File: config.mk
export PLATFORM = ihp-sg13g2
export DESIGN_NAME = bus_dma_copy
export DESIGN_NICKNAME = d
export VERILOG_FILES = /design/src/rtl/bus_dma_pkg.sv /design/src/rtl/bus_dma_copy.sv
export SDC_FILE = /design/constraint.sdc
export NUM_CORES = 1
export LEC_CHECK = 0
export ABC_AREA = 1
export BUFFER_PORTS_ARGS = -buffer_cell sg13g2_buf_2
export CELL_PAD_IN_SITES_DETAIL_PLACEMENT = 1
export CELL_PAD_IN_SITES_GLOBAL_PLACEMENT = 1
export CORE_ASPECT_RATIO = 1.4
export CORE_MARGIN = 20
export CORE_UTILIZATION = 44
export CTS_CLUSTER_SIZE = 5
export DETAILED_ROUTE_END_ITERATION = 8
export GPL_TIMING_DRIVEN = 0
export PLACE_DENSITY_LB_ADDON = 0.1
export SLEW_MARGIN = 30
export SYNTH_ARGS = -nofsm -noshare
export SYNTH_HDL_FRONTEND = slang
export SYNTH_SLANG_ARGS = --single-unit
File: constraint.sdc
create_clock -name clk_i -period 4.6 [get_ports clk_i]
set_input_delay 0.23 -clock clk_i [delete_from_list [all_inputs] [get_ports clk_i]]
set_output_delay 0.23 -clock clk_i [all_outputs]
set_load 0.05 [all_outputs]
File: src/rtl/bus_dma_pkg.sv
// Shared definitions for the word-copy DMA engine: FSM state encoding and the
// constant byte-enable pattern driven on every bus access.
package bus_dma_pkg;

    typedef enum logic [2:0] {
        ST_IDLE    = 3'd0,
        ST_RD_REQ  = 3'd1,
        ST_RD_WAIT = 3'd2,
        ST_WR_REQ  = 3'd3,
        ST_DONE    = 3'd4
    } dma_state_e;

    localparam logic [3:0] BUS_BE_FULL = 4'hf;

endpackage

File: src/rtl/bus_dma_copy.sv
// Word-copy DMA engine: moves len_bi 32-bit words from src to dst over a req/ack/resp bus.
// Optional BUS_DMA_COPY_FILL_EN adds a fill mode that writes a constant word instead of copying.
module bus_dma_copy
    import bus_dma_pkg::*;
#(
    parameter int LEN_W = 16
) (
    input  logic             clk_i,
    input  logic             rst_i,
    input  logic             start_i,
    input  logic [31:0]      src_addr_bi,
    input  logic [31:0]      dst_addr_bi,
    input  logic [LEN_W-1:0] len_bi,
`ifdef BUS_DMA_COPY_FILL_EN
    input  logic             fill_i,
    input  logic [31:0]      fill_data_bi,
`endif
    output logic             busy_o,
    output logic             done_o,
    output logic             bus_req_o,
    output logic             bus_we_o,
    output logic [31:0]      bus_addr_bo,
    output logic [3:0]       bus_be_bo,
    output logic [31:0]      bus_wdata_bo,
    input  logic             bus_ack_i,
    input  logic             bus_resp_i,
    input  logic [31:0]      bus_rdata_bi
);

    dma_state_e       state_q, state_d;
    logic [31:0]      src_q, src_d;
    logic [31:0]      dst_q, dst_d;
    logic [LEN_W-1:0] rem_q, rem_d;
    logic [31:0]      data_q, data_d;
`ifdef BUS_DMA_COPY_FILL_EN
    logic             fill_q, fill_d;
`endif

    always_ff @(posedge clk_i or posedge rst_i) begin
        if (rst_i) begin
            state_q <= ST_IDLE;
            src_q   <= '0;
            dst_q   <= '0;
            rem_q   <= '0;
            data_q  <= '0;
`ifdef BUS_DMA_COPY_FILL_EN
            fill_q  <= 1'b0;
`endif
        end else begin
            // NOTE: non-blocking assignments so every register samples the pre-edge values.
            state_q <= state_d;
            src_q   <= src_d;
            dst_q   <= dst_d;
            rem_q   <= rem_d;
            data_q  <= data_d;
`ifdef BUS_DMA_COPY_FILL_EN
            fill_q  <= fill_d;
`endif
        end
    end

    always_comb begin
        // NOTE: hold-current defaults first, so no path through the case infers a latch.
        state_d = state_q;
        src_d   = src_q;
        dst_d   = dst_q;
        rem_d   = rem_q;
        data_d  = data_q;
`ifdef BUS_DMA_COPY_FILL_EN
        fill_d  = fill_q;
`endif
        unique case (state_q)
            ST_IDLE: begin
                if (start_i) begin
                    src_d = src_addr_bi & 32'hffff_fffc;
                    dst_d = dst_addr_bi & 32'hffff_fffc;
                    rem_d = len_bi;
`ifdef BUS_DMA_COPY_FILL_EN
                    fill_d = fill_i;
                    if (fill_i) data_d = fill_data_bi;
                    if (len_bi == '0)  state_d = ST_DONE;
                    else if (fill_i)   state_d = ST_WR_REQ;
                    else               state_d = ST_RD_REQ;
`else
                    state_d = (len_bi == '0) ? ST_DONE : ST_RD_REQ;
`endif
                end
            end
            ST_RD_REQ: begin
                if (bus_ack_i) state_d = ST_RD_WAIT;
            end
            ST_RD_WAIT: begin
                if (bus_resp_i) begin
                    data_d  = bus_rdata_bi;
                    state_d = ST_WR_REQ;
                end
            end
            ST_WR_REQ: begin
                if (bus_ack_i) begin
                    src_d = src_q + 32'd4;
                    dst_d = dst_q + 32'd4;
                    rem_d = rem_q - LEN_W'(1);
                    if (rem_q == LEN_W'(1)) state_d = ST_DONE;
`ifdef BUS_DMA_COPY_FILL_EN
                    else if (fill_q)        state_d = ST_WR_REQ;
`endif
                    else                    state_d = ST_RD_REQ;
                end
            end
            ST_DONE:  state_d = ST_IDLE;
            default:  state_d = ST_IDLE;
        endcase
    end

    // Bus outputs derive only from state and registers, so they stay frozen while waiting for ack.
    assign busy_o       = (state_q != ST_IDLE);
    assign done_o       = (state_q == ST_DONE);
    assign bus_req_o    = (state_q == ST_RD_REQ) || (state_q == ST_WR_REQ);
    assign bus_we_o     = (state_q == ST_WR_REQ);
    assign bus_addr_bo  = (state_q == ST_WR_REQ) ? dst_q : src_q;
    assign bus_wdata_bo = data_q;
    assign bus_be_bo    = BUS_BE_FULL;

endmodule

File: ihp-sg13g2_excerpts/config.mk
# From ihp-sg13g2/config.mk (excerpt)
# A value set with ?= is a default, which the design's own settings replace.
export DONT_USE_CELLS += \
sg13g2_lgcp_1 \
sg13g2_sighold \
sg13g2_slgcp_1 \
sg13g2_dfrbp_2
export MIN_ROUTING_LAYER    ?= Metal2
export MAX_ROUTING_LAYER    ?= Metal5
File: ihp-sg13g2_excerpts/tech.lef
# From ihp-sg13g2/lef/sg13g2_tech.lef (excerpt)
LAYER Metal1
  TYPE ROUTING ;
  DIRECTION HORIZONTAL ;
  PITCH 0.42 ;
  WIDTH 0.16 ;
END Metal1
LAYER Metal2
  TYPE ROUTING ;
  DIRECTION VERTICAL ;
  PITCH 0.48 ;
  WIDTH 0.20 ;
END Metal2
LAYER Metal3
  TYPE ROUTING ;
  DIRECTION HORIZONTAL ;
  PITCH 0.42 ;
  WIDTH 0.20 ;
END Metal3
LAYER Metal4
  TYPE ROUTING ;
  DIRECTION VERTICAL ;
  PITCH 0.48 ;
  WIDTH 0.20 ;
END Metal4
LAYER Metal5
  TYPE ROUTING ;
  DIRECTION HORIZONTAL ;
  PITCH 0.42 ;
  WIDTH 0.20 ;
END Metal5
# From ihp-sg13g2/lef/sg13g2_stdcell.lef (excerpt)
SITE CoreSite
  CLASS CORE ;
  SIZE 0.48 BY 3.78 ;
END CoreSite
File: ihp-sg13g2_excerpts/setRC.tcl
# From ihp-sg13g2/setRC.tcl (excerpt)
# kohm/um and pF/um, for estimates until the routed wires are extracted.
set_layer_rc -layer Metal2 -resistance 2.53519E-03 -capacitance 1.69121E-04
set_layer_rc -layer Metal3 -resistance 1.54329E-03 -capacitance 1.82832E-04
set_layer_rc -layer Metal4 -resistance 6.31424E-04 -capacitance 1.66454E-04
set_layer_rc -layer Metal5 -resistance 6.84051E-04 -capacitance 8.57431E-05
set_wire_rc -signal -resistance 2.07259E-03 -capacitance 1.73072E-04
set_wire_rc -clock -resistance 2.48603E-03 -capacitance 1.44812E-04
File: ihp-sg13g2_excerpts/cells.lib
/* An excerpt, not the whole library; the values are those that the flow read. Cells: for some kinds
   of gate, the type with the most instances after synthesis (run 1). Some cells of the worst setup
   path after layout (run 1) are included. Some of that path's arcs have their delay table, with
   only the index points near the path's slews and loads. The other tables are samples, cut to their
   first index points. Everything else is left out. */
/* ihp-sg13g2/lib/sg13g2_stdcell_typ_1p20V_25C.lib */
library (sg13g2_stdcell_typ_1p20V_25C) {
  delay_model : table_lookup;
  capacitive_load_unit (1,pf);
  leakage_power_unit : "1pW";
  time_unit : "1ns";
  voltage_unit : "1V";
  input_threshold_pct_fall : 50;
  input_threshold_pct_rise : 50;
  nom_temperature : 25;
  nom_voltage : 1.2;
  output_threshold_pct_fall : 50;
  output_threshold_pct_rise : 50;
  slew_lower_threshold_pct_fall : 20;
  slew_lower_threshold_pct_rise : 20;
  slew_upper_threshold_pct_fall : 80;
  slew_upper_threshold_pct_rise : 80;
  operating_conditions (sg13g2_stdcell_typ_1p20V_25C) {
    process : 1;
    temperature : 25;
    voltage : 1.2;
  }
  power_lut_template (POWER_7x7ds1) {
    variable_1 : input_transition_time;
    variable_2 : total_output_net_capacitance;
  }
  lu_table_template (TIMING_DELAY_7x7ds1) {
    variable_1 : input_net_transition;
    variable_2 : total_output_net_capacitance;
  }
  power_lut_template (passive_POWER_7x1ds1) {
    variable_1 : input_transition_time;
  }
  cell (sg13g2_buf_1) {
    area : 7.2576;
    pin (X) {
      direction : "output";
      function : "A";
      timing () {
        related_pin : "A";
        timing_sense : positive_unate;
        timing_type : combinational;
        cell_fall (TIMING_DELAY_7x7ds1) {
          index_1 ("0.0966, 0.174");
          index_2 ("0.001, 0.0234, 0.039");
          values ( \
            "0.0854813, 0.142136, 0.177085", \
            "0.105421, 0.163464, 0.198522" \
          );
        }
      }
    }
    pin (A) {
      direction : "input";
      capacitance : 0.00226339;
    }
  }
  cell (sg13g2_dfrbpq_1) {
    area : 48.9888;
    cell_leakage_power : 510.516;
    pin (Q) {
      direction : "output";
      function : "IQ";
      timing () {
        related_pin : "CLK";
        timing_sense : non_unate;
        timing_type : rising_edge;
        cell_rise (TIMING_DELAY_7x7ds1) {
          index_1 ("0.0186, 0.0966");
          index_2 ("0.001, 0.0234");
          values ( \
            "0.156312, 0.221556", \
            "0.193883, 0.259702" \
          );
        }
      }
    }
    pin (CLK) {
      direction : "input";
      capacitance : 0.00276968;
      internal_power () {
        rise_power (passive_POWER_7x1ds1) {
          index_1 ("0.0186, 0.0966");
          values ( \
            "0.0110468, 0.0106605" \
          );
        }
      }
    }
    pin (D) {
      direction : "input";
      capacitance : 0.00141962;
    }
    pin (RESET_B) {
      direction : "input";
      capacitance : 0.00508666;
    }
    ff (IQ,IQN) {
      clear : "RESET_B'";
      clocked_on : "CLK";
      next_state : "D";
    }
  }
  cell (sg13g2_inv_1) {
    area : 5.4432;
    cell_leakage_power : 63.0032;
    pin (Y) {
      direction : "output";
      function : "!(A)";
    }
    pin (A) {
      direction : "input";
      capacitance : 0.00286745;
    }
  }
  cell (sg13g2_nand2_1) {
    area : 7.2576;
    cell_leakage_power : 81.2456;
    pin (Y) {
      direction : "output";
      function : "!(A*B)";
      timing () {
        related_pin : "A";
        timing_sense : negative_unate;
        timing_type : combinational;
        cell_rise (TIMING_DELAY_7x7ds1) {
          index_1 ("0.0186, 0.0966, 0.174");
          index_2 ("0.001, 0.0234, 0.039");
          values ( \
            "0.022718, 0.0868603, 0.130096", \
            "0.0437056, 0.129513, 0.174291", \
            "0.0541793, 0.163308, 0.213434" \
          );
        }
      }
    }
    pin (A) {
      direction : "input";
      capacitance : 0.00288593;
    }
    pin (B) {
      direction : "input";
      capacitance : 0.00297812;
    }
  }
  cell (sg13g2_nand3_1) {
    area : 9.072;
    pin (Y) {
      direction : "output";
      function : "!(A*B*C)";
      timing () {
        related_pin : "A";
        timing_sense : negative_unate;
        timing_type : combinational;
        cell_fall (TIMING_DELAY_7x7ds1) {
          index_1 ("0.0966, 0.174, 0.3294, 0.6408");
          index_2 ("0.001, 0.0234");
          values ( \
            "0.0694206, 0.217081", \
            "0.0856332, 0.252329", \
            "0.108146, 0.311207", \
            "0.140848, 0.401689" \
          );
        }
      }
    }
    pin (A) {
      direction : "input";
      capacitance : 0.00287977;
    }
    pin (B) {
      direction : "input";
      capacitance : 0.00300949;
    }
    pin (C) {
      direction : "input";
      capacitance : 0.00297917;
    }
  }
  cell (sg13g2_nor2_1) {
    area : 7.2576;
    pin (Y) {
      direction : "output";
      function : "!(A+B)";
      timing () {
        related_pin : "B";
        timing_sense : negative_unate;
        timing_type : combinational;
        cell_rise (TIMING_DELAY_7x7ds1) {
          index_1 ("0.0186, 0.0966, 0.174, 0.3294");
          index_2 ("0.001, 0.0234");
          values ( \
            "0.0354437, 0.167884", \
            "0.0583183, 0.203188", \
            "0.0706742, 0.236449", \
            "0.0875366, 0.294866" \
          );
        }
      }
    }
    pin (A) {
      direction : "input";
      capacitance : 0.00304068;
    }
    pin (B) {
      direction : "input";
      capacitance : 0.00291906;
    }
  }
  cell (sg13g2_nor2b_1) {
    area : 9.072;
    pin (Y) {
      direction : "output";
      function : "!(A+!B_N)";
      timing () {
        related_pin : "A";
        timing_sense : negative_unate;
        timing_type : combinational;
        cell_fall (TIMING_DELAY_7x7ds1) {
          index_1 ("0.0186, 0.0966");
          index_2 ("0.001, 0.0234, 0.039");
          values ( \
            "0.0218649, 0.0737125, 0.108211", \
            "0.0430792, 0.119788, 0.157283" \
          );
        }
      }
    }
    pin (A) {
      direction : "input";
      capacitance : 0.00292348;
    }
    pin (B_N) {
      direction : "input";
      capacitance : 0.00226593;
    }
  }
  cell (sg13g2_nor3_1) {
    area : 9.072;
    pin (Y) {
      direction : "output";
      function : "!(A+B+C)";
      timing () {
        related_pin : "C";
        timing_sense : negative_unate;
        timing_type : combinational;
        cell_rise (TIMING_DELAY_7x7ds1) {
          index_1 ("0.0966, 0.174, 0.3294, 0.6408");
          index_2 ("0.001, 0.0234, 0.039");
          values ( \
            "0.079928, 0.28532, 0.42247", \
            "0.0963977, 0.315647, 0.452484", \
            "0.11943, 0.375461, 0.516709", \
            "0.152682, 0.473243, 0.633798" \
          );
        }
      }
    }
    pin (A) {
      direction : "input";
      capacitance : 0.00301098;
    }
    pin (B) {
      direction : "input";
      capacitance : 0.00302226;
    }
    pin (C) {
      direction : "input";
      capacitance : 0.00289876;
    }
  }
  cell (sg13g2_o21ai_1) {
    area : 9.072;
    cell_leakage_power : 126.64;
    pin (Y) {
      direction : "output";
      function : "!((A1+A2)*B1)";
      internal_power () {
        related_pin : "B1";
        rise_power (POWER_7x7ds1) {
          index_1 ("0.0186, 0.0966");
          index_2 ("0.001, 0.0234, 0.039");
          values ( \
            "0.00172614, 0.00224959, 0.00224182", \
            "0.00156982, 0.00200902, 0.00204874" \
          );
        }
      }
    }
    pin (A1) {
      direction : "input";
      capacitance : 0.00337155;
    }
    pin (A2) {
      direction : "input";
      capacitance : 0.0033406;
    }
    pin (B1) {
      direction : "input";
      capacitance : 0.00320963;
    }
  }
}
Use of the excerpt's cells after synthesis (run 1)
{ "synth_cells_by_type": {"columns": ["lib_cell", "n", "area_um2"], "rows": [
  ["o21ai_1", 120, 1088.6],
  ["dfrbpq_1", 111, 5437.8],
  ["nand2_1", 100, 725.8],
  ["inv_1", 99, 538.9],
  ["nor2_1", 58, 420.9],
  ["buf_1", 49, 355.6],
  ["nand3_1", 15, 136.1],
  ["nor2b_1", 6, 54.4],
  ["nor3_1", 6, 54.4],
  ["types not in the excerpt (18)", 216, 2579.3],
  ["total", 780, 11391.8]
]} }

Worst setup path after layout (run 1), arc by arc
With extracted wires. A load is pins plus wire; the timer also models wire resistance, so a delay can differ from the table's value at that load.
{ "layout_path_start": {"kind": "reg-to-reg", "launch_clock_arrival_ns": 0.2974} }
{ "layout_arcs": {"columns": ["lib_cell", "arc", "edge_in_out", "input_wire_delay_ns", "in_slew_ns", "load_pF", "arc_delay_ns", "out_arrival_ns"], "rows": [
  ["dfrbpq_1", "CLK->Q", "rise->rise", 0.0000, 0.0316, 0.0130, 0.1976, 0.4951],
  ["nand2_1", "B->Y", "rise->fall", 0.0001, 0.0617, 0.0134, 0.1039, 0.5990],
  ["nor4_2", "D->Y", "fall->rise", 0.0003, 0.0906, 0.0102, 0.1404, 0.7398],
  ["nand3_1", "A->Y", "rise->fall", 0.0001, 0.1476, 0.0149, 0.1791, 0.9190],
  ["nor3_1", "C->Y", "fall->rise", 0.0002, 0.1570, 0.0109, 0.1885, 1.1078],
  ["nand2_1", "A->Y", "rise->fall", 0.0001, 0.1819, 0.0306, 0.2358, 1.3437],
  ["nor2_1", "B->Y", "fall->rise", 0.0010, 0.1990, 0.0119, 0.1569, 1.5016],
  ["nand2_1", "A->Y", "rise->fall", 0.0001, 0.1382, 0.0201, 0.1663, 1.6681],
  ["nor3_2", "C->Y", "fall->rise", 0.0002, 0.1441, 0.0157, 0.1500, 1.8182],
  ["nand4_1", "A->Y", "rise->fall", 0.0002, 0.1428, 0.0178, 0.2405, 2.0589],
  ["nor3_1", "C->Y", "fall->rise", 0.0003, 0.2316, 0.0180, 0.2814, 2.3406],
  ["nand4_1", "A->Y", "rise->fall", 0.0002, 0.2753, 0.0044, 0.1524, 2.4933],
  ["buf_1", "A->X", "fall->fall", 0.0000, 0.1220, 0.0322, 0.1686, 2.6620],
  ["nor4_1", "D->Y", "fall->rise", 0.0006, 0.1059, 0.0249, 0.3867, 3.0492],
  ["nand3_1", "A->Y", "rise->fall", 0.0006, 0.4563, 0.0052, 0.1638, 3.2135],
  ["nand2_1", "A->Y", "fall->rise", 0.0001, 0.1295, 0.0045, 0.0632, 3.2768],
  ["nor2b_1", "A->Y", "rise->fall", 0.0000, 0.0486, 0.0034, 0.0367, 3.3136],
  ["nor2_1", "B->Y", "fall->rise", 0.0000, 0.0252, 0.0027, 0.0475, 3.3611]
]} }
{ "layout_path_end": {"t_arrival_ns": 3.3611, "required_ns": 4.7791, "slack_ns": 1.4180} }

==> qor.yml, run 1 <==
setup_path:
  r2r_slack_ps: 1420
  critPathTopFamily: "simple AND/OR/NAND/NOR gates"
  arrival_ps: 3360
  critPathMaxFanout: 5
  endpoint_kind: "register"
  cp_cell_sequence: "nand2_1 -> nor4_2 -> nand3_1 -> nor3_1 -> nand2_1 -> nor2_1 -> nand2_1 -> nor3_2 -> nand4_1 -> nor3_1 -> nand4_1 -> buf_1 -> nor4_1 -> nand3_1 -> nand2_1 -> nor2b_1 -> nor2_1"
  cpMostUsedCell: "nand2_1"
  critPathKind: "register to register"
  required_ps: 4780
  cpPeakStageDelay_ps: 390
  path_buf_inv: 1
  slowest_stage: "nor4_1"
  critPathLaunchType: "register"
logic_synthesis:
  synth_cell_type_count: 27
  ys_warn_count: 1
  syn_area_sq_um: 11400
  ys_ff_latch: 111
  syn_avg_cell_area_sq_um: 14.6
  syn_inst: 780
  ys_seq_area_frac: 0.477
finish:
  areaGrowthSynthToFinish_pct: 24.8
  drive_above_1_share: 0.201
  stdcell_count: 1039
  nets: 1157
  final_util: 0.567
  diodes: 0
  post-route-cell-area_sq_um: 14200
sta:
  skew_ps: 8.37
  finalSetupViolCount: 0
  finalHoldViolCount: 0
  setup_tns_ps: 0
  worst_slew_pin_slew_ps: 456
  finalMaxSlewViolations: 0
  timing.fmax_ghz: 0.314
  rsz0062_at_grt: "false"
  fin_crit_ps: 3180
  maxSlewHeadroom: 0.818
  drv_fanout: 1
  timing.final.crit_share: 0.692
pwr:
  switchingPower_uw: 2430
  power.internal_uw: 3360
  p_leak_uw: 0.652
  p_per_area_nw_per_um2: 407
  combPwrFrac: 0.479
  peakVddDrop_v: 0.00475
  p_seq_frac: 0.380
  swShare: 0.419
  p_clk_frac: 0.141
clock_network:
  cts_tree: "done"
  cts.sinks: 111
  clock_latency_ps: 300
  cts_buffers: 17
  ctsHtreeMaxLevel: 4
  post-cts-setup-buffers: 0
  hold_buffers: 0
  cts_buffer_depth: 2
  clk_pin_slew_worst_paths_ps: 30
  cts_resized: 0
  root_buffer: "buf_8"
global_route:
  grtUsageTotal: 0.118
  overflow: 0
  grt_antenna_before_repair: 0
  grt_max_degree: 17
  grt_pass1_vias: 6812
  grt_pass1_wl_mm: 52.7
placed_design:
  port_buffers: 178
  hpwl_mm: 29.5
  place_area_sq_um: 13500
  gp_congestion: 0.592
  place_inst: 1021
run_status:
  run_status: "finished with violations"
  violations: "max-fanout violations"
floorplan:
  ios: 189
  well_tap_count: 0
  start_util: 0.454
  core-area_sq_um: 25100
  die_area_sq_um: 40500
  row_count: 49
  die_w_microns: 176
  die_height_microns: 230
drt:
  metal2_length_mm: 18.0
  routedWlPerCell_microns: 34.4
  metal4_wirelength_mm: 2.24
  drc: 0
  viasPerCell: 6.41
  wirelength_mm: 35.7
  metal3_length_mm: 15.5
  num_vias: 6659
  drtPass1Iterations: 4
  drt_iter0_drc: 366
  ant_nets: 0
min_path:
  hp-class: "input port to register"
job:
  cap_violations: 0
[worst paths after layout]
check                               startpoint         endpoint  cells past startpoint
worst max-delay path                  dst_q[3]        dst_q[29]                     17
worst min-delay path            dst_addr_bi[3]         dst_q[3]                      3
worst max register to register        dst_q[3]        dst_q[29]                     17
worst min register to register       dst_q[21]        dst_q[21]                      2
max in group asynchronous                rst_i        dst_q[21]                      5
min in group asynchronous                rst_i  bus_wdata_bo[6]                      3
[area by class of cell]
type / count / area (sq um)
clock buffers: 17 / 749
repair buffers: 237 / 2040
clock inverters: 1 / 5.44
fillers: 1791 / 10900
tie cells: 6 / 43.5
plain buffers: 50 / 365
multi-input cells: 516 / 5020
inverters: 101 / 553
flip-flops and latches: 111 / 5440
[per-stage QoR]
stage	power [uW]	worst slack [ps]	hold slack [ps]
2_1_floorplan	3950	2260	268
4_1_cts	5790	1440	91.5
3_5_place_dp	4970	1520	288
5_1_grt	6090	1100	84.8
3_3_place_gp	4740	1400	279
6_report	5790	1420	107
[flip-flops by register name, indices dropped and copies added, names as in the netlist]
signal,count
src_q,30
rem_q,16
bus_wdata_bo,32
state_q,3
dst_q,30
[cells in the mapped netlist]
library cell	number	area [sq um]
nor3_2	7	114
buf_1	49	356
a21oi_1	63	572
dfrbpq_1	111	5440
tielo	1	7.26
nor4_1	7	76.2
nor2b_1	6	54.4
buf_2	1	9.07
nand2b_1	21	191
a22oi_1	21	228
nor3_1	6	54.4
tiehi	1	7.26
o21ai_1	120	1090
inv_2	2	14.5
mux2_1	33	599
xnor2_1	16	232
nand3_1	15	136
nand2_1	100	726
nand3b_1	1	12.7
a221oi_1	1	14.5
nor2_1	58	421
nand2_2	3	32.7
nand4_1	12	131
nor4_2	1	21.8
and3_1	2	25.4
inv_1	99	539
a21o_1	23	292
[power by group through the flow]
stage                     logic, uW  clock network [uW]  registers (uW)
final                          2770                 814            2200
after global routing           3010                 848            2240
after CTS                      2770                 816            2200
after detailed placement       2760                   0            2210
after global placement         2540                   0            2200
after floorplan                1550                   0            2390
[worst register-to-register path: stages (launching register included)]
cell      delay, ps
dfrbpq_1        200
nand2_1         100
nor4_2          140
nand3_1         180
nor3_1          190
nand2_1         240
nor2_1          160
nand2_1         170
nor3_2          150
nand4_1         240
nor3_1          280
nand4_1         150
buf_1           170
nor4_1          390
nand3_1         160
nand2_1          60
nor2b_1          40
nor2_1           50
[kinds of logic after synthesis]
| group | count (synthesis) | synth area share |
|---|---|---|
| mux | 33 | 0.0526 |
| buf+inv | 151 | 0.0806 |
| other cells | 2 | 0.00127 |
| flops | 111 | 0.477 |
| simple gates | 239 | 0.175 |
| xor+xnor | 16 | 0.0204 |
| compound gates | 228 | 0.193 |
[layer usage]
metal | up-vias | GRT usage | part of all wire
Metal4 | 8 | 0.0106 | 0.063
Metal1 | 3200 | - | -
Metal3 | 253 | 0.175 | 0.43
Metal5 | - | 0 | 0.0015
Metal2 | 3198 | 0.306 | 0.50
[cell usage in the layout, fill, tap and decap left out]
cell type  Yosys  routed
buf_2          1     179
o21ai_1      120     120
dfrbpq_1     111     111
buf_1         49     108
inv_1         99     100
nand2_1      100     100
a21oi_1       63      63
nor2_1        58      58
mux2_1        33      33
a21o_1        23      23
nand2b_1      21      21
a22oi_1       21      21
xnor2_1       16      16
buf_16         0      16
nand3_1       15      15
nand4_1       12      12
nor3_2         7       7
nor4_1         7       7
nor3_1         6       6
nor2b_1        6       6
tiehi          1       4
nand2_2        3       3
inv_2          2       2
and3_1         2       2
tielo          1       2
nor4_2         1       1
a221oi_1       1       1
nand3b_1       1       1
buf_8          0       1
No activity file was read; power rests on OpenSTA's default activity.
==> inputs of run 2 (changes only) <==
CORE_UTILIZATION = 37   (was 44)
clock period = 2.6 ns   (was 4.6 ns; I/O delays follow)
==> qor.yml, run 2 (synthesis results as in run 1) <==
floorplan:
  die_area_sq_um: 46600  # +15%
  row_count: 54  # +10%
  die_height_microns: 248  # +7.5%
  well_tap_count: 0  # unchanged
  ios: 189  # unchanged
  die_w_microns: 188  # +7.0%
  start_util: 0.378  # -0.0769
  core-area_sq_um: 30200  # +20%
setup_path:
  arrival_ps: 2660  # -700 ps
  endpoint_kind: "register"
  required_ps: 2790  # -1990 ps
  critPathMaxFanout: 7  # +2
  critPathKind: "register to register"
  critPathLaunchType: "register"
drt:
  num_vias: 6521  # -2.1%
  wirelength_mm: 36.0  # +0.73%
  routedWlPerCell_microns: 33.1  # -3.6%
  ant_nets: 0  # unchanged
  drtPass1Iterations: 4  # unchanged
  drt_iter0_drc: 342  # -6.6%
  drc: 0  # unchanged
  viasPerCell: 6.00  # -6.3%
sta:
  timing.fmax_ghz: 0.405  # +29%
  timing.final.crit_share: 0.949  # +0.257
  skew_ps: 17.7  # +9.36 ps
  finalMaxSlewViolations: 0  # unchanged
  maxSlewHeadroom: 0.888  # +0.0697
  worst_slew_pin_slew_ps: 282  # -175 ps
  finalSetupViolCount: 0  # unchanged
  finalHoldViolCount: 0  # unchanged
  fin_crit_ps: 2470  # -715 ps
  drv_fanout: 1  # unchanged
  setup_ws_ps: 133  # -1290 ps
  rsz0062_at_grt: "true"
pwr:
  peakVddDrop_v: 0.00965  # +100%
  power.internal_uw: 6000  # +78%
  switchingPower_uw: 4270  # +76%
  p_clk_frac: 0.140  # about the same
  p_seq_frac: 0.378  # -0.002
  swShare: 0.416  # -0.00306
  p_per_area_nw_per_um2: 695  # +71%
  power_uw: 10300  # +77%
  combPwrFrac: 0.482  # +0.003
  p_leak_uw: 0.948  # +45%
finish:
  num-fill-cells: 2157  # +20%
  nets: 1204  # +4.1%
  multi_input_area_sq_um: 5060  # +0.79%
  final_common_cell: "buf_2"
  largest_reg_flops: 32  # unchanged
  areaGrowthSynthToFinish_pct: 29.8
  final_cell_mix: "buf_2 (194), buf_1 (123), o21ai_1 (120), dfrbpq_1 (111), inv_1 (98)"
  stdcell_count: 1086  # +4.5%
  regArea_sq_um: 5440  # unchanged
  drive_above_1_share: 0.216  # +0.0152
  diodes: 0  # unchanged
min_path:
  hp-class: "input port to register"
placed_design:
  hpwl_mm: 29.0  # -1.5%
  gp_congestion: 0.598  # +1.0%
  dp_slack_ps: -410  # -1930 ps
  port_buffers: 178  # unchanged
  place_inst: 1020  # -0.098%
run_status:
  run_status: "finished with violations"
  violations: "max-fanout violations"
global_route:
  grt_max_degree: 17  # unchanged
  grtUsageTotal: 0.101  # -0.0175
  grt_antenna_before_repair: 0  # unchanged
  grt_pass1_vias: 6758  # -0.79%
  grt_pass1_wl_mm: 51.9  # -1.6%
  overflow: 0  # unchanged
clock_network:
  clk_pin_slew_worst_paths_ps: 30  # about the same
  cts_buffers: 17  # unchanged
  cts_tree: "done"
  ctsHtreeMaxLevel: 4  # unchanged
  cts_buffer_depth: 2  # unchanged
  clock_latency_ps: 310  # about the same
  cts.sinks: 111  # unchanged
  root_buffer: "buf_8"
job:
  cap_violations: 0  # unchanged
-- run 2: cell count changes in the layout (fill, tap and decap cells not counted), sizes merged --
cell / delta
buf: +32
dlygate4sd3: +15
-- run 2: path summary, 6_finish.rpt --
| check | from | endpoint | slack, ps | cells past startpoint |
|---|---|---|---|---|
| worst max register to register | src_q[3] | src_q[28] | 130 | 18 |
| worst max-delay path | src_q[3] | src_q[28] | 130 | 18 |
| min in group asynchronous | rst_i | dst_q[19] | 350 | 4 |
| worst min-delay path | dst_addr_bi[7] | dst_q[7] | 20 | 3 |
| worst min register to register | rem_q[8] | rem_q[8] | 290 | 2 |
| max in group asynchronous | rst_i | rem_q[3] | 1570 | 6 |
-- run 2: power groups by stage --
stage / registers (uW) / clock network (uW) / logic (uW)
finish: 3890 / 1430 / 4950
detailed placement: 3900 / 0 / 4890
global route: 3950 / 1510 / 5400
floorplan: 4240 / 0 / 2750
CTS: 3880 / 1460 / 4950
global placement: 3910 / 0 / 4580
-- run 2: routing by layer --
metal   wire, microns  share of wire  vias to the layer above  global-route usage
Metal4           1020          0.028                        2             0.00105
Metal1              -              -                     3302                   -
Metal5             17        0.00047                        -                   0
Metal3          16100           0.45                      117               0.160
Metal2          18800           0.52                     3100               0.253
-- run 2: what timing repair did --
action / CTS / global route
hold endpoints to repair: 4 / 11
hold buffers: 4 / 11
setup buffers: 10 / 23
endpoints found under the setup margin: 51 / 50
resized for setup: 13 / 10
pin swaps: 7 / 15
-- run 2: area by class of cell --
class                   count  share of cell area
repair buffers            284               0.174
multi-input cells         516               0.342
tie cells                   6             0.00294
plain buffers              50              0.0249
clock buffers              17              0.0507
inverters                 101              0.0377
flip-flops and latches    111               0.368
clock inverters             1            0.000368
-- run 2: per-stage QoR --
stage | hold slack [ps] | cell area (sq um) | setup TNS [ps] | utilization
3_5_place_dp | 287 | 13500 | -7990 | 0.446
6_report | 15.3 | 14800 | 0 | 0.490
5_1_grt | 0.789 | 14800 | -90.5 | 0.490
2_1_floorplan | 238 | 11400 | 0 | -
3_3_place_gp | 279 | 13000 | -71310 | 0.432
4_1_cts | 0.255 | 14400 | 0 | 0.478
-- run 2: worst max-delay path: stages (launching register included) --
cell and delay (ps):
dfrbpq_1 190, nand2_2 90, nor3_2 110, nand4_1 240, nor3_2 180, nand4_1 190, nor3_2 180, nand4_1 120
buf_2 120, nor3_2 160, nand4_1 120, buf_2 120, nor3_2 110, buf_8 110, nand3_1 90, nand2_1 50
nand3_1 70, nand2_1 60, nand2_2 40
==> inputs of run 3 (changes only) <==
CORE_ASPECT_RATIO = 1.25   (was 1.4)
==> qor.yml, run 3 (synthesis results as in run 1) <==
run_status:
  run_status: "finished with violations"
  violations: "max-fanout violations"
min_path:
  hp-class: "input port to register"
  min_to: "src_q[2]"
  min_from: "src_addr_bi[2]"
  hold_depth: 3  # unchanged
setup_path:
  critPathKind: "register to register"
  worstReg2RegStart: "src_q[2]"
  timing.rr.end: "src_q[28]"
  path_buf_inv: 5  # +2
  critPathLaunchType: "register"
  slowest_stage: "dfrbpq_1"
  cp_cell_sequence: "nand2_2 -> nor3_2 -> nand4_1 -> buf_2 -> nor3_2 -> nand4_1 -> buf_2 -> nor3_2 -> nand4_1 -> buf_2 -> nor3_2 -> nand4_1 -> buf_2 -> nor3_2 -> buf_8 -> nand3_1 -> nand2_1 -> nand3_1 -> nand2_1 -> nand2_2"
  cpMostUsedCell: "nor3_2"
  endpoint_kind: "register"
  rr_worst_depth: 20  # +2
  r2r_slack_ps: 110  # -20 ps
  required_ps: 2780  # about the same
  cpPeakStageDelay_ps: 200  # -40 ps
  critPathMaxFanout: 7  # unchanged
  critPathTopFamily: "simple AND/OR/NAND/NOR gates"
  arrival_ps: 2670  # about the same
finish:
  final_common_cell: "buf_2"
  areaGrowthSynthToFinish_pct: 31.8
  diodes: 0  # unchanged
  num-fill-cells: 2112  # -2.1%
  nets: 1213  # +0.75%
  largest_reg_flops: 32  # unchanged
  regArea_sq_um: 5440  # unchanged
  multi_input_area_sq_um: 5060  # unchanged
  drive_above_1_share: 0.216  # -0.000865
  final_cell_mix: "buf_2 (193), o21ai_1 (120), buf_1 (115), dfrbpq_1 (111), inv_1 (98)"
floorplan:
  ios: 189  # unchanged
  well_tap_count: 0  # unchanged
  core-area_sq_um: 30200  # about the same
  die_height_microns: 236  # -4.6%
  row_count: 51  # -5.6%
  start_util: 0.378  # about the same
  die_area_sq_um: 46500  # -0.24%
  die_w_microns: 197  # +4.6%
drt:
  ant_nets: 0  # unchanged
  routedWlPerCell_microns: 33.1  # about the same
  num_vias: 6576  # +0.84%
  viasPerCell: 6.01  # about the same
  drtPass1Iterations: 4  # unchanged
  drt_iter0_drc: 275  # -20%
  drc: 0  # unchanged
  wirelength_mm: 36.3  # +0.79%
global_route:
  metal3_usage: 0.159  # -0.000936
  gr-usage-metal2: 0.262  # +0.00909
  grtUsageTotal: 0.103  # +0.00155
  grt_max_degree: 17  # unchanged
  grt.busiest_layer: "Metal2"
  grt_pass1_wl_mm: 52.2  # +0.58%
  grt_antenna_before_repair: 0  # unchanged
  metal4_usage: 0.00116  # +0.000103
  overflow: 0  # unchanged
  grt_pass1_vias: 6838  # +1.2%
clock_network:
  cts.sinks: 111  # unchanged
  cts_buffer_depth: 2  # unchanged
  cts_buffers: 17  # unchanged
  clk_pin_slew_worst_paths_ps: 30  # about the same
  cts_tree: "done"
  clock_latency_ps: 310  # about the same
  root_buffer: "buf_8"
  ctsHtreeMaxLevel: 4  # unchanged
sta:
  finalSetupViolCount: 0  # unchanged
  timing.fmax_ghz: 0.402  # -0.77%
  timing.final.crit_share: 0.956  # +0.00741
  setup_ws_ps: 113  # -19.3 ps
  maxSlewHeadroom: 0.886  # -0.00134
  finalHoldViolCount: 0  # unchanged
  finalMaxSlewViolations: 0  # unchanged
  setup_tns_ps: 0  # unchanged
  skew_ps: 10.5  # -7.26 ps
  worst_slew_pin_slew_ps: 285  # +3.37 ps
  drv_fanout: 1  # unchanged
  fin_crit_ps: 2490  # +19.3 ps
  rsz0062_at_grt: "true"
pwr:
  p_per_area_nw_per_um2: 684  # -1.5%
  peakVddDrop_v: 0.00865  # -10%
  power_uw: 10300  # about the same
  p_leak_uw: 0.943  # -0.49%
placed_design:
  dp_slack_ps: -372  # +37.8 ps
  port_buffers: 178  # unchanged
  hpwl_mm: 28.6  # -1.6%
  gp_congestion: 0.555  # -7.1%
job:
  cap_violations: 0  # unchanged
[run 3: cell count changes in the layout (fill, tap and decap cells not counted), sizes merged]
cell         delta
buf             -7
dlygate4sd3    +16
[run 3: worst max path at each step]
stage	slack [ps]	startpoint	to	depth (start not counted)
3_5_place_dp	-370	dst_q[2]	dst_q[29]	17
3_3_place_gp	-660	rst_i	src_q[31]	2
4_1_cts	40	dst_q[2]	dst_q[30]	21
2_1_floorplan	340	src_q[3]	src_q[28]	15
5_1_grt	-110	src_q[2]	src_q[28]	20
6_report	110	src_q[2]	src_q[28]	20
[run 3: timing repair]
item,CTS,global route
resized for setup,15,8
endpoints found under the setup margin,59,47
endpoints found under the hold margin,27,4
setup buffers,10,16
hold buffers,27,4
cloned,0,0
pin swaps,7,10
[run 3: area by class of cell]
cell class                 instances  area share
multi-input combinational        516       0.337
buffer                            50      0.0244
clock inverter                     1    0.000363
inverter                         101      0.0371
timing repair buffer             293       0.186
tie                                6     0.00290
sequential                       111       0.362
clock buffer                      17      0.0499
[run 3: through the flow]
stage                     cells  hold WS, ps  instance area (sq um)   util
final                      1095         20.3                  15000  0.498
after detailed placement   1020          287                  13500  0.446
after CTS                  1075        0.306                  14800  0.490
after global routing       1095         2.79                  15000  0.498
after floorplan             784          238                  11400      -
after global placement      962          278                  13000  0.432
[run 3: power by group]
group          switching (uW)  internal [uW]
combinational            3420           1530
clock                     501            923
sequential                335           3560
[run 3: layer usage]
layer   share of wire  routed length, microns  vias to the layer above
Metal5       0.000083                       3                        -
Metal4          0.042                    1520                        2
Metal3           0.44                   16100                      144
Metal2           0.51                   18700                     3121
Metal1              -                       -                     3309
[run 3: worst register-to-register path, stage by stage, from the launching register on]
cell and delay, ps:
dfrbpq_1 200, nand2_2 80, nor3_2 120, nand4_1 130
buf_2 110, nor3_2 110, nand4_1 110, buf_2 110
nor3_2 150, nand4_1 130, buf_2 120, nor3_2 170
nand4_1 140, buf_2 120, nor3_2 120, buf_8 110
nand3_1 90, nand2_1 60, nand3_1 80, nand2_1 60
nand2_2 40
